--- src/rtl/ifu_icache_refill.sv ---
// ---------------------------------------------------------------------------
// ifu_icache_refill
//
// Miss-refill engine for the 2-way, 32KB instruction cache. The cache has
// 512 sets, and each 256-bit line is split into two 128-bit banks.
//
// Behaviour:
//   - Accepts one miss at a time.
//   - Issues a single line read to the bus.
//   - Writes the two returned beats into bank 0 and bank 1 of the victim way.
//   - Writes the tag (with valid) together with the final beat only. A line
//     that is only partly written can therefore never hit.
//
// Optional feature (macro ICACHE_REFILL_BYPASS_EN):
//   When defined, byp_valid/byp_bank/byp_data forward every beat that is
//   being written. Fetch can then use the data without re-reading the array.
//   When not defined, those ports are absent.
//
// Ports:
//   clk, rst            clock, synchronous active-high reset
//   miss_req/addr/way   miss request from lookup (line address [31:5], victim way)
//   miss_ready          engine idle; miss taken on miss_req & miss_ready
//   kill                abort current refill (pipeline flush)
//   mem_req_*           line read request to bus (valid/ready handshake)
//   mem_resp_*          beats from bus (no backpressure, beat0 then beat1)
//   dary_*              data array write port (way, bank, index, data)
//   tag_*               tag/valid array write port
//   refill_done         one-cycle pulse after the line is installed
//   byp_*               (optional) beat forwarding to fetch
// ---------------------------------------------------------------------------
module ifu_icache_refill #(
    parameter int TAG_W  = 18,
    parameter int IDX_W  = 9,
    parameter int BEAT_W = 128
) (
    input  logic                   clk,
    input  logic                   rst,

    input  logic                   miss_req,
    input  logic [TAG_W+IDX_W-1:0] miss_addr,
    input  logic                   miss_way,
    output logic                   miss_ready,
    input  logic                   kill,

    output logic                   mem_req_valid,
    output logic [TAG_W+IDX_W-1:0] mem_req_addr,
    input  logic                   mem_req_ready,
    input  logic                   mem_resp_valid,
    input  logic [BEAT_W-1:0]      mem_resp_data,

    output logic                   dary_wen,
    output logic                   dary_way,
    output logic                   dary_bank,
    output logic [IDX_W-1:0]       dary_idx,
    output logic [BEAT_W-1:0]      dary_wdata,

    output logic                   tag_wen,
    output logic                   tag_way,
    output logic [IDX_W-1:0]       tag_idx,
    output logic [TAG_W-1:0]       tag_wdata,

`ifdef ICACHE_REFILL_BYPASS_EN
    output logic                   byp_valid,
    output logic                   byp_bank,
    output logic [BEAT_W-1:0]      byp_data,
`endif

    output logic                   refill_done
);

    localparam int LADDR_W = TAG_W + IDX_W;

    typedef enum logic [2:0] {
        S_IDLE,
        S_REQ,
        S_BEAT0,
        S_BEAT1,
        S_DRAIN0,   // both beats still owed by the bus, discard them
        S_DRAIN1    // one beat still owed by the bus, discard it
    } state_t;

    state_t               state_q, state_d;
    logic [LADDR_W-1:0]   addr_q,  addr_d;
    logic                 way_q,   way_d;
    logic                 done_q,  done_d;

    logic                 wen_c;
    logic                 bank_c;
    logic                 tag_wen_c;
    logic                 req_valid_c;
    logic                 ready_c;

    // ------------------------------------------------------------------
    // State register
    // ------------------------------------------------------------------
    always_ff @(posedge clk) begin
        if (rst) begin
            state_q <= S_IDLE;
            addr_q  <= '0;
            way_q   <= 1'b0;
            done_q  <= 1'b0;
        end else begin
            state_q <= state_d;
            addr_q  <= addr_d;
            way_q   <= way_d;
            done_q  <= done_d;
        end
    end

    // ------------------------------------------------------------------
    // Next state and outputs
    // ------------------------------------------------------------------
    always_comb begin
        state_d     = state_q;
        addr_d      = addr_q;
        way_d       = way_q;
        done_d      = 1'b0;
        wen_c       = 1'b0;
        bank_c      = 1'b0;
        tag_wen_c   = 1'b0;
        req_valid_c = 1'b0;
        ready_c     = 1'b0;

        case (state_q)
            S_IDLE: begin
                // The done pulse cycle still belongs to the old refill.
                // A new miss is taken from the following cycle.
                ready_c = ~done_q;
                if (miss_req && ready_c && !kill) begin
                    addr_d  = miss_addr;
                    way_d   = miss_way;
                    state_d = S_REQ;
                end
            end

            S_REQ: begin
                req_valid_c = 1'b1;
                if (kill) begin
                    // If the handshake happens in the kill cycle, the bus
                    // owes us the full line, so it must be drained.
                    state_d = mem_req_ready ? S_DRAIN0 : S_IDLE;
                end else if (mem_req_ready) begin
                    state_d = S_BEAT0;
                end
            end

            S_BEAT0: begin
                if (kill) begin
                    state_d = mem_resp_valid ? S_DRAIN1 : S_DRAIN0;
                end else if (mem_resp_valid) begin
                    wen_c   = 1'b1;
                    state_d = S_BEAT1;
                end
            end

            S_BEAT1: begin
                if (kill) begin
                    // A beat arriving in the kill cycle is the last one owed.
                    state_d = mem_resp_valid ? S_IDLE : S_DRAIN1;
                end else if (mem_resp_valid) begin
                    wen_c     = 1'b1;
                    bank_c    = 1'b1;
                    tag_wen_c = 1'b1;
                    done_d    = 1'b1;
                    state_d   = S_IDLE;
                end
            end

            S_DRAIN0: begin
                if (mem_resp_valid) begin
                    state_d = S_DRAIN1;
                end
            end

            S_DRAIN1: begin
                if (mem_resp_valid) begin
                    state_d = S_IDLE;
                end
            end

            default: begin
                state_d = S_IDLE;
            end
        endcase
    end

    // ------------------------------------------------------------------
    // Output mapping. Index and tag come from the registered line address.
    // Write data is forced to zero when no write happens, so the data port
    // stays quiet outside beat writes.
    // ------------------------------------------------------------------
    assign miss_ready    = ready_c;
    assign mem_req_valid = req_valid_c;
    assign mem_req_addr  = addr_q;

    assign dary_wen      = wen_c;
    assign dary_way      = way_q;
    assign dary_bank     = bank_c;
    assign dary_idx      = addr_q[IDX_W-1:0];
    assign dary_wdata    = wen_c ? mem_resp_data : '0;

    assign tag_wen       = tag_wen_c;
    assign tag_way       = way_q;
    assign tag_idx       = addr_q[IDX_W-1:0];
    assign tag_wdata     = addr_q[LADDR_W-1:IDX_W];

    assign refill_done   = done_q;

`ifdef ICACHE_REFILL_BYPASS_EN
    assign byp_valid     = wen_c;
    assign byp_bank      = bank_c;
    assign byp_data      = dary_wdata;
`endif

endmodule

--- config.mk ---
export PLATFORM = asap7
export DESIGN_NAME = ifu_icache_refill
export DESIGN_NICKNAME = d
export VERILOG_FILES = /design/src/rtl/ifu_icache_refill.sv
export SDC_FILE = /design/constraint.sdc
export NUM_CORES = 1
export LEC_CHECK = 0
export BUFFER_PORTS_ARGS = -buffer_cell BUFx2_ASAP7_75t_R
export CAP_MARGIN = 20
export CORE_AREA = 1 1 11.4 11.6
export CORNER = TC
export DETAILED_ROUTE_END_ITERATION = 8
export DIE_AREA = 0 0 12.4 12.6
export HOLD_SLACK_MARGIN = 3.0
export PLACE_DENSITY = 0.82
export REMOVE_ABC_BUFFERS = 1
export SETUP_SLACK_MARGIN = 15.0
export SLEW_MARGIN = 30
export SYNTH_ARGS = -nofsm -noshare
export SYNTH_HDL_FRONTEND = slang
export SYNTH_SLANG_ARGS = --single-unit
export TNS_END_PERCENT = 50
--- constraint.sdc ---
# times in ps, capacitances in fF
create_clock -name clk -period 450 [get_ports clk]
set_clock_uncertainty 10 [all_clocks]
set_input_delay 22.5 -clock clk [delete_from_list [all_inputs] [get_ports clk]]
set_output_delay 22.5 -clock clk [all_outputs]
set_load 2 [all_outputs]
Yosys cells after proc, flatten, opt, wreduce, memory -nomap -nowiden
Index checks and enable logic that the tools add are counted.
{"block": "totals", "reg_bits": 32, "input_bits": 162, "output_inout_bits": 199, "wordCells": 40}
{"block": "op_classes", "reduce_logical": 7, "n_mux": 19, "eq_ne": 9, "bitwise_logic": 1}
{"cell": "$mux W128", "count": 1}
{"cell": "$mux W3", "count": 10}
{"cell": "$pmux W3 S6", "count": 1}
{"cell": "$mux W1", "count": 7}
{"cell": "$eq A3 B2 Y1 const B", "count": 2}
{"cell": "$eq A3 B3 Y1 const B", "count": 2}
{"cell": "$ne A3 B3 Y1 const B", "count": 2}
{"cell": "$ne A2 B2 Y1 const B", "count": 2}
{"cell": "$reduce_and A4 Y1", "count": 1}
{"cell": "$eq A3 B1 Y1 const B", "count": 1}
{"cell": "$logic_not A3 Y1", "count": 1}
{"cell": "$logic_and A1 B1 Y1", "count": 2}
{"cell": "$reduce_and A2 Y1", "count": 1}
{"cell": "$reduce_or A2 Y1", "count": 1}
{"cell": "$logic_not A1 Y1", "count": 1}
{"cell": "$not A1 Y1", "count": 1}

Longest topological paths before layout
Gate-level depths: netlist of the first run.
{"block": "depth", "depth_word": 5, "depth_mapped": 6, "mapped_depth_nobuf": 5}

Worst setup path after synthesis of the first run
Ideal clock, no wire load.
{"block": "synth_path", "path_kind": "flip-flop to output port", "startpoint": "register state_q[1]", "endpoint": "output port tag_wen", "path_slack_ps": 211.3, "path_buffers": 3, "arrival_time_ps": 206.2, "path_stages_with_launch": 7, "cell_sequence": "DFFHQNx1 BUFx6f INVx3 AND4x2 BUFx2 AND2x2 BUFx2"}
{"block": "synth_via", "elab_chain_cells": 2}
{"element": "from (decl)", "line": "82", "rtl": "state_t state_q, state_d;"}
{"element": "from (signal assigned)", "line": "103", "rtl": "state_q <= state_d;"}
{"element": "$eq A3 B2 Y1"}
{"element": "$mux W1"}
{"element": "to (decl)", "line": "57", "rtl": "output logic tag_wen,"}
No other way between the ends.

Worst setup path in the final report of the first run
{"block": "layout_path", "startpoint": "register state_q[1]", "endpoint": "output port dary_wdata[65]"}
{"block": "layout_via", "elab_chain_cells": 4}
{"element": "$eq A3 B2 Y1", "line": "124", "rtl": "case (state_q)"}
{"element": "$reduce_or A2 Y1 (no source line) (*)"}
{"element": "$mux W1 (*)"}
{"element": "$mux W128 (*)", "line": "200", "rtl": "assign dary_wdata = wen_c ? mem_resp_data : '0;"}
{"element": "to (decl)", "line": "55", "rtl": "output logic [BEAT_W-1:0] dary_wdata,"}
Every way passes the cells marked *; elsewhere a longest branch is shown, timed or not.

==> run metrics, run 1 <==
outcome=completed; CTS tree=built; Max clock buf depth=2; Vias/cell=around 6; Core Area=106 µm²; fin crit share=84.3%; WL M4=between 300 and 400 µm; die height=12.6 µm; Clk pin slew, worst setup/hold paths=between 20 and 30 ps; RSZ-0062 raised after global routing=false; fraction of layout cells with a size suffix above 1=roughly 83%; Die Area=156 µm²; largest net degree at the start of global routing=94; routability congestion estimate=a little over 0.7; crit-path max cell delay=87 ps; WS Path Type=register to output pin; overall power=275 µW; power density over cell area=4340 mW/mm²; Tmin final=379 ps; CP startpoint=state_q[1]$_SDFFE_PP0P_; Max Clock Freq=2.64 GHz; global-route wire length before repair=2530 µm; Yosys reg bits=32; critical path startpoint category=register; Iter 0 DRT Violations=83; post-synthesis sequential area ratio=24.9%; Layout fillers=562; crit-path leading delay family=flip-flops; total gr overflow=0; setup violators final=0; DRT M2 WL=489 µm; Worst Hold Class=primary input to register; count leader, synth=AND2x2; synth unique cells=25; vias in the first global route=4786; final wirelength=1760 µm; CTS sink count=32; synth cell count leaders=123 x AND2x2, 47 x BUFx2, 34 x AO21x1, 32 x DFFHQNx1, 32 x INVx1; io pins=361; Starting Density=a little over a third; Leak=75.0 nW; Clk Latency, worst-skew pair=a little over 50 ps; share of the synthesized area in the top cell type=~29%; DRC viols=0; M3 WL=644 µm; setup_tns=0 ps; Net count, final=approximately 850; synth top area cells=AND2x2 29%, DFFHQNx1 25%, BUFx2 9.1%; diode count=0; root buf cell=BUFx2; yosys warns=1; cell taking the most area after synthesis=AND2x2; cell area after synthesis=37.5 µm²; Post-DP HPWL=roughly 1500 µm; Post-CTS Setup Bufs=0; Worst Tran Pin Value=174 ps; total track usage=12.9%; Critical Path RT=418 ps; final hold violation count=0; hold path startpoint=rst; Routed WL per cell=2.30 µm; cts bufs inserted=5; # H-tree levels=2; P&R area growth vs syn=68.7%; FFs w/ async S/R, synth=0%; Synth Flop Type=DFFHQNx1; crit path DAT=347 ps; Chip Width=12.4 µm; std cell rows=38; CP Cell Sequence=INVx3 -> AND4x2 -> BUFx6f -> AND2x2 -> BUFx2; post-cts sizing count=0; # port buffers=360; Peak VDD IR=~3.3 mV; headroom to the max-slew limit=between 40% and 50%; slowest CP cell=DFFHQNx1; Worst Path Max Fanout=93; Mean Syn Cell Area=between 0.1 and 0.15 µm²; DR pass1 iterations=4; Crit. End Element=output pin; max_cap viols=0; Reg-to-Reg Start=state_q[1]$_SDFFE_PP0P_; Gate Count Post-Synth=349; via count=between 4000 and 5000; Post-DRT Antenna Nets=0; Worst Path Buf+Inv=3; Slew Viols, Final=0
[layer usage]
| layer | share of wire [%] | vias up | track usage (%) |
|---|---|---|---|
| M7 | 0 | - | 0 |
| M6 | 0 | 0 | 0 |
| M5 | 13 | 0 | 10.1 |
| M4 | 22 | 196 | 12.6 |
| M3 | 37 | 539 | 20.7 |
| M2 | 28 | 2157 | 21.8 |
| M1 | - | 1732 | - |
[worst min-delay path, delay by kind of cell]
kind	cells	cell delay (ps)
buffers and inverters	2	31
AND/OR/NAND/NOR	2	29
[final cells by class]
cell class                      instances  area (µm²)  area share, %
Tap cell                               76        2.22           3.50
Sequential cell                        32        9.33           14.7
Clock buffer                            7       0.642           1.01
Timing Repair Buffer                  395        28.9           45.6
Inverter                               35        1.59           2.51
Clock inverter                          1      0.0729          0.115
Multi-Input combinational cell        217        20.6           32.5
[where the power goes]
part / leakage (nW) / switching, mW / internal, mW
combinational: 67.0 / 0.0572 / 0.0648
sequential: 7.17 / 0.00409 / 0.0967
clock: 0.793 / 0.0282 / 0.0236
total: 75.0 / 0.0894 / 0.185
[registers in the layout, summed over array words and instances, names as in the netlist]
signal	flops
dary_way	1
state_q	3
mem_req_addr	27
refill_done	1
[placed cells by master (no fill, tap or decap), types with 2 or more instances in the layout]
master	instances
AO21x1	34
AND4x1	2
AND2x2	123
INVx2	2
INVx1	32
AND3x1	5
INVx3	2
OA211x2	28
OR3x1	4
BUFx2	399
NAND2x1	5
AND2x4	8
DFFHQNx1	32
[logic make-up (layout without fill, tap and decap cells)]
logic type,Yosys count,in the layout,synth area share (%)
compound gates,64,64,17.2
buf+inv,100,438,20.3
flops,32,32,24.9
simple gates,153,153,37.6
[what timing repair did]
action | in CTS | in global routing
hold buffers | 31 | 2
setup endpoints to repair | 0 | 0
endpoints found under the hold margin | 30 | 2
[worst paths after layout]
check                           cells past startpoint                            to  slack, ps
worst max register to register                      3  mem_req_addr[3]$_SDFFE_PP0P_        147
worst max-delay path                                5                dary_wdata[65]         71
worst min-delay path                                4       state_q[1]$_SDFFE_PP0P_          6
worst min register to register                      2        refill_done$_SDFF_PP0_         80
[stage by stage]
stage | util (%) | hold WS (ps) | cells | area, µm² | setup WS (ps)
CTS | 59.4 | 4.48 | 761 | 63.2 | 95.5
detailed placement | 56.6 | 42.7 | 722 | 60.2 | 150
floorplan | - | 21.5 | 284 | 31.5 | 74.9
global route | 59.5 | 3.04 | 763 | 63.3 | 71.4
finish | 59.5 | 6.25 | 763 | 63.3 | 70.9
global placement | 56.6 | 42.3 | 722 | 60.2 | 159
No activity file was read; power rests on OpenSTA's default activity.
==> run 2, diff against run 1 <==
Settings changed: CORE_AREA 1 1 11.4 11.6 to unset, CORE_ASPECT_RATIO set to 0.7, CORE_MARGIN set to 1, CORE_UTILIZATION set to 32, DIE_AREA 0 0 12.4 12.6 to unset, PLACE_DENSITY 0.82 to 0.79.
Clock period 450 ps to 314 ps, I/O delays scaled along.
==> run 2 against run 1 <==
Compared with the run above: non-clock buffer count increased by 36; largest power group unchanged; largest cell class unchanged; design area increased by 5.3%; hold slack got worse by 0.46 ps.
==> run metrics, run 2 (synthesis gave the netlist of run 1 again) <==
GR Util M3=24.4% (was 20.7%); WS Path Type=register to output pin (unchanged); die height=11.1 µm (was 12.6 µm); largest net degree at the start of global routing=85 (was 94); setup violators final=0 (unchanged); WP depth=6 (was 5); cts bufs inserted=5 (unchanged); fin crit share=96.3%; M2 usage=22.2% (was 21.8%); diode count=0 (unchanged); Net count, final=884 (was 848); CP startpoint=state_q[1]$_SDFFE_PP0P_ (unchanged); Clk Latency, worst-skew pair=54 ps (was 50 ps); Reg-to-Reg Start=state_q[1]$_SDFFE_PP0P_ (unchanged); P&R area growth vs syn=77.7% (was 68.7%); Worst Setup EP=dary_wdata[46] (was dary_wdata[65]); crit-path max cell delay=63 ps (was 87 ps); Post-DP HPWL=1580 µm (was 1470 µm); RSZ-0062 raised after global routing=true (was false); Chip Width=14.9 µm (was 12.4 µm); GR peak layer=M3 (was M2); total track usage=13.6% (was 12.9%); Core Area=115 µm² (was 106 µm²); Worst Path Max Fanout=42 (was 93); fraction of layout cells with a size suffix above 1=83.8% (was 83.0%); Reg-to-Reg End=mem_req_addr[1]$_SDFFE_PP0P_ (was mem_req_addr[3]$_SDFFE_PP0P_); Critical Path RT=288 ps (was 418 ps); std cell rows=33 (was 38); most common cell after layout, fill and taps aside=BUFx2 (unchanged); Tmin final=302 ps; commonest non-fill, non-tap cells in the layout=420 x BUFx2, 123 x AND2x2, 34 x AO21x1 (was 399 x BUFx2, 123 x AND2x2, 34 x AO21x1); Routed WL per cell=2.50 µm (was 2.30 µm); final instance area=66.7 µm² (was 63.3 µm²); DR pass1 iterations=4 (unchanged); crit path DAT=277 ps (was 347 ps); R2R Setup Slk=52 ps (was 147 ps); max_cap viols=0 (unchanged); global-route wire length before repair=2740 µm (was 2530 µm); Slew Viols, Final=0 (unchanged); Worst R2R Path Depth=5 (was 3); Peak VDD IR=2.82 mV (was 3.34 mV); Clk pin slew, worst setup/hold paths=21 ps (was 29 ps); post-layout util=58.0% (was 59.5%); Max clock buf depth=2 (unchanged); io pins=361 (unchanged); Vias/cell=6.19 (was 6.06); vias in the first global route=4881 (was 4786); Crit. End Element=output pin (unchanged); routability congestion estimate=0.705 (was 0.722); Leak=81.4 nW (was 75.0 nW); crit-path leading delay family=buffers and inverters (was flip-flops); final hold violation count=0 (unchanged); overall power=419 µW (was 275 µW); Largest register FFs=27 (unchanged); power density over cell area=6290 mW/mm² (was 4340 mW/mm²); total gr overflow=0 (unchanged); Max Clock Freq=3.31 GHz; Worst Hold Class=primary input to register (unchanged); DRC viols=0 (unchanged); headroom to the max-slew limit=43.3% (was 45.6%); Worst Tran Pin Value=181 ps (was 174 ps); slowest CP cell=DFFHQNx1 (unchanged); CP Cell Sequence=INVx3 -> AND4x2 -> BUFx6f -> BUFx12f -> AND2x2 -> BUFx2 (was INVx3 -> AND4x2 -> BUFx6f -> AND2x2 -> BUFx2); Worst Path Buf+Inv=4 (was 3); via count=4882 (was 4624); CTS tree=built (unchanged); # port buffers=360 (unchanged); post-place setup slack=55.7 ps (was 150 ps); critical path startpoint category=register (unchanged); root buf cell=BUFx4 (was BUFx2); Die Area=165 µm² (was 156 µm²); CTS sink count=32 (unchanged); # H-tree levels=2 (unchanged); Post-DP Area=60.3 µm² (was 60.2 µm²); Iter 0 DRT Violations=73 (was 83); final wirelength=1970 µm (was 1760 µm); Post-DRT Antenna Nets=0 (unchanged); Final Worst Setup Slack=11.7 ps (was 70.9 ps); Starting Density=32.6% (was 35.3%); outcome=completed (unchanged); M4 Usage GRT=11.6% (was 12.6%)
run 2: cell count changes in the layout (fill, tap and decap cells not counted), sizes merged:
cell,delta
BUF,+36
run 2: metal layers:
layer	wire length, µm	part of all wire, %	vias up
M1	-	-	1804
M2	560	28	2288
M3	814	41	551
M4	350	18	237
M5	244	12	2
M6	0	0	0
M7	0	0	-
run 2: timing repair:
action | 4_1_cts | 5_1_grt
gates cloned | 0 | 3
hold endpoints to repair | 30 | 0
hold buffers | 59 | 0
setup buffers | 1 | 3
resized for setup | 2 | 7
pin swaps | 0 | 0
setup endpoints to repair | 125 | 125
run 2: worst min path at each step:
stage          slack [ps]            from                      end  depth (start not counted)
6_report                6  mem_resp_valid  state_q[2]$_SDFFE_PP0P_                          4
2_1_floorplan          15             rst  state_q[1]$_SDFFE_PP0P_                          2
4_1_cts                 4  mem_resp_valid  state_q[2]$_SDFFE_PP0P_                          4
5_1_grt                 6  mem_resp_valid  state_q[2]$_SDFFE_PP0P_                          4
3_5_place_dp           36             rst  state_q[1]$_SDFFE_PP0P_                          3
3_3_place_gp           36             rst  state_q[1]$_SDFFE_PP0P_                          3
run 2: layout make-up:
cell class	instances	area [µm²]
flip-flops and latches	32	9.33
fillers	613	48.3
well taps	66	1.92
clock buffers	7	0.787
inverters	35	1.59
repair buffers	431	32.4
clock inverters	1	0.0729
multi-input cells	217	20.6
run 2: power breakdown:
group / switching [mW] / internal [mW]
clock: 0.0416 / 0.0464
sequential: 0.00467 / 0.139
combinational: 0.0871 / 0.101
run 2: worst register-to-register path, stage delays in order (launching register included):
cell      delay (ps)
DFFHQNx1          64
BUFx3             25
AND3x2            51
BUFx3             45
AO21x1            26
OA211x2           28
run 2: per-stage QoR:
step / std cells / hold WS (ps) / TNS, ps
floorplan: 284 / 14.7 / -6370
global placement: 715 / 36.2 / 0
detailed placement: 715 / 36.0 / 0
CTS: 783 / 4.09 / 0
global route: 789 / 5.75 / 0
finish: 789 / 5.79 / 0
==> run 3, diff against run 2 <==
Settings changed: CORE_ASPECT_RATIO 0.7 to unset.
==> run 3 against run 2 <==
Compared with the run above: the flow now finishes with violations (setup timing); global-route usage is 2.0 points lower; combinational power is essentially flat; utilization rose by 0.16 points; clock-buffer cell count stayed put; die area decreased by 0.42%; total power fell by 2.9%; critical path depth fell by 1; fmax is 5.9% lower; sequential share of layout area is 0.12 points higher; final cell count rose by 0.51%; critical endpoint is now dary_wdata[102].
==> run metrics, run 3 (synthesis gave the netlist of run 1 again) <==
Worst Hold Class=primary input to register (unchanged); final cell count without fillers=793 (was 789); P&R area growth vs syn=76.3% (was 77.7%); RSZ-0062 raised after global routing=true (unchanged); Post-DRT Antenna Nets=0 (unchanged); WS Path Type=register to output pin (unchanged); Peak VDD IR=4.08 mV (was 2.82 mV); outcome=complete, but fails checks (was completed); Iter 0 DRT Violations=109 (was 73); total gr overflow=0 (unchanged); headroom to the max-slew limit=43.8% (was 43.3%); Routed WL per cell=2.11 µm (was 2.50 µm); crit-path max cell delay=61 ps (was 63 ps); Final Worst Setup Slack=-7.33 ps (was 11.7 ps); Chip Width=12.8 µm (was 14.9 µm); placed insts=727 (was 715); total track usage=11.6% (was 13.6%); CTS sink count=32 (unchanged); smallest hold slack=6.99 ps (was 5.79 ps); cts bufs inserted=5 (unchanged); Core Area=114 µm² (was 115 µm²); Post-CTS Setup Bufs=0 (was 1); vias in the first global route=4724 (was 4881); most common cell after layout, fill and taps aside=BUFx2 (unchanged); io pins=361 (unchanged); # H-tree levels=2 (unchanged); post-layout util=58.2% (was 58.0%); power density over cell area=6160 mW/mm² (was 6290 mW/mm²); diode count=0 (unchanged); global-route wire length before repair=2400 µm (was 2740 µm); final wirelength=1670 µm (was 1970 µm); slowest CP cell=DFFHQNx1 (unchanged); max_cap viols=0 (unchanged); Tmin final=321 ps (was 302 ps); Crit. End Element=output pin (unchanged); Die Area=165 µm² (about the same); commonest non-fill, non-tap cells in the layout=419 x BUFx2, 120 x AND2x2, 34 x AO21x1 (was 420 x BUFx2, 123 x AND2x2, 34 x AO21x1); fraction of layout cells with a size suffix above 1=83.6% (was 83.8%); Largest register FFs=27 (unchanged); Critical Path RT=288 ps (about the same); Max Clock Freq=3.11 GHz (was 3.31 GHz); std cell rows=39 (was 33); Worst Path Max Fanout=79 (was 42); Post-DP HPWL=1350 µm (was 1580 µm); failing checks=setup timing; Leak=79.0 nW (was 81.4 nW); Max clock buf depth=2 (unchanged); root buf cell=BUFx4 (unchanged); CP Cell Sequence=INVx3 -> AND4x2 -> BUFx16f -> AND2x2 -> BUFx2 (was INVx3 -> AND4x2 -> BUFx6f -> BUFx12f -> AND2x2 -> BUFx2); via count=4722 (was 4882); fin crit share=102% (was 96.3%); critical path startpoint category=register (unchanged); setup violators final=38 (was 0); Clk pin slew, worst setup/hold paths=19 ps (was 21 ps); final hold violation count=0 (unchanged); CTS tree=built (unchanged); Vias/cell=5.95 (was 6.19); Clk Latency, worst-skew pair=53 ps (was 54 ps); largest net degree at the start of global routing=80 (was 85); Slew Viols, Final=0 (unchanged); routability congestion estimate=0.696 (was 0.705); # port buffers=360 (unchanged); DRC viols=0 (unchanged); Starting Density=33.0% (was 32.6%); crit path DAT=296 ps (was 277 ps); DR pass1 iterations=4 (unchanged); Worst Tran Pin Value=180 ps (was 181 ps); die height=12.8 µm (was 11.1 µm); Net count, final=877 (was 884)
-- run 3: cell types whose count changed in the layout (fill, tap and decap cells not counted) --
cell     change
BUFx6f       -1
BUFx4f       +2
AND2x2       -3
BUFx10       -2
BUFx2        -1
BUFx12f      -1
BUFx3        -4
AND2x4       +3
INVx3        -1
-- run 3: layout make-up --
type / count / area [µm²]
clock buffers: 7 / 0.744
multi-input cells: 217 / 20.8
flip-flops and latches: 32 / 9.33
fillers: 566 / 47.6
well taps: 78 / 2.27
repair buffers: 424 / 31.4
inverters: 35 / 1.59
-- run 3: timing repair --
action,4_1_cts,5_1_grt
hold buffers,59,0
hold endpoints to repair,30,0
resized for setup,4,7
endpoints found under the setup margin,79,129
-- run 3: per-stage QoR --
stage,setup slack [ps],power [mW],cell area (µm²),TNS [ps]
floorplan,-54.3,0.237,31.5,-6370
global placement,63.0,0.316,60.6,0
detailed placement,59.5,0.317,60.6,0
CTS,13.8,0.407,65.7,0
global route,-15.1,0.421,66.1,-566
finish,-7.33,0.407,66.1,-128
-- run 3: worst paths after layout --
path                                 from                       to  slack [ps]  cells past startpoint
setup / recovery  state_q[1]$_SDFFE_PP0P_          dary_wdata[102]          -7                      5
hold / removal                       kill  state_q[2]$_SDFFE_PP0P_           7                      4
setup reg to reg  state_q[0]$_SDFFE_PP0P_  state_q[1]$_SDFFE_PP0P_          73                      5
hold reg to reg   state_q[0]$_SDFFE_PP0P_  state_q[0]$_SDFFE_PP0P_          82                      2
-- run 3: critical path: cells and delay by family (launching register included) --
kind | cells | cell delay [ps]
flops | 1 | 61
simple gates | 2 | 83
buf+inv | 3 | 66
-- run 3: per-layer routing --
metal / up-vias / global-route usage [%] / wire [µm]
M1: 1789 / - / -
M2: 2199 / 18.9 / 440
M3: 541 / 18.8 / 622
M4: 193 / 11.9 / 388
M5: 0 / 8.95 / 218
M6: 0 / 0 / 0
M7: - / 0 / 0
-- run 3: report_power, final --
| part | leakage [nW] | internal (mW) | switching, mW |
|---|---|---|---|
| Sequential | 7.17 | 0.139 | 0.00450 |
| Combinational | 71.0 | 0.100 | 0.0852 |
| Clock | 0.870 | 0.0404 | 0.0379 |
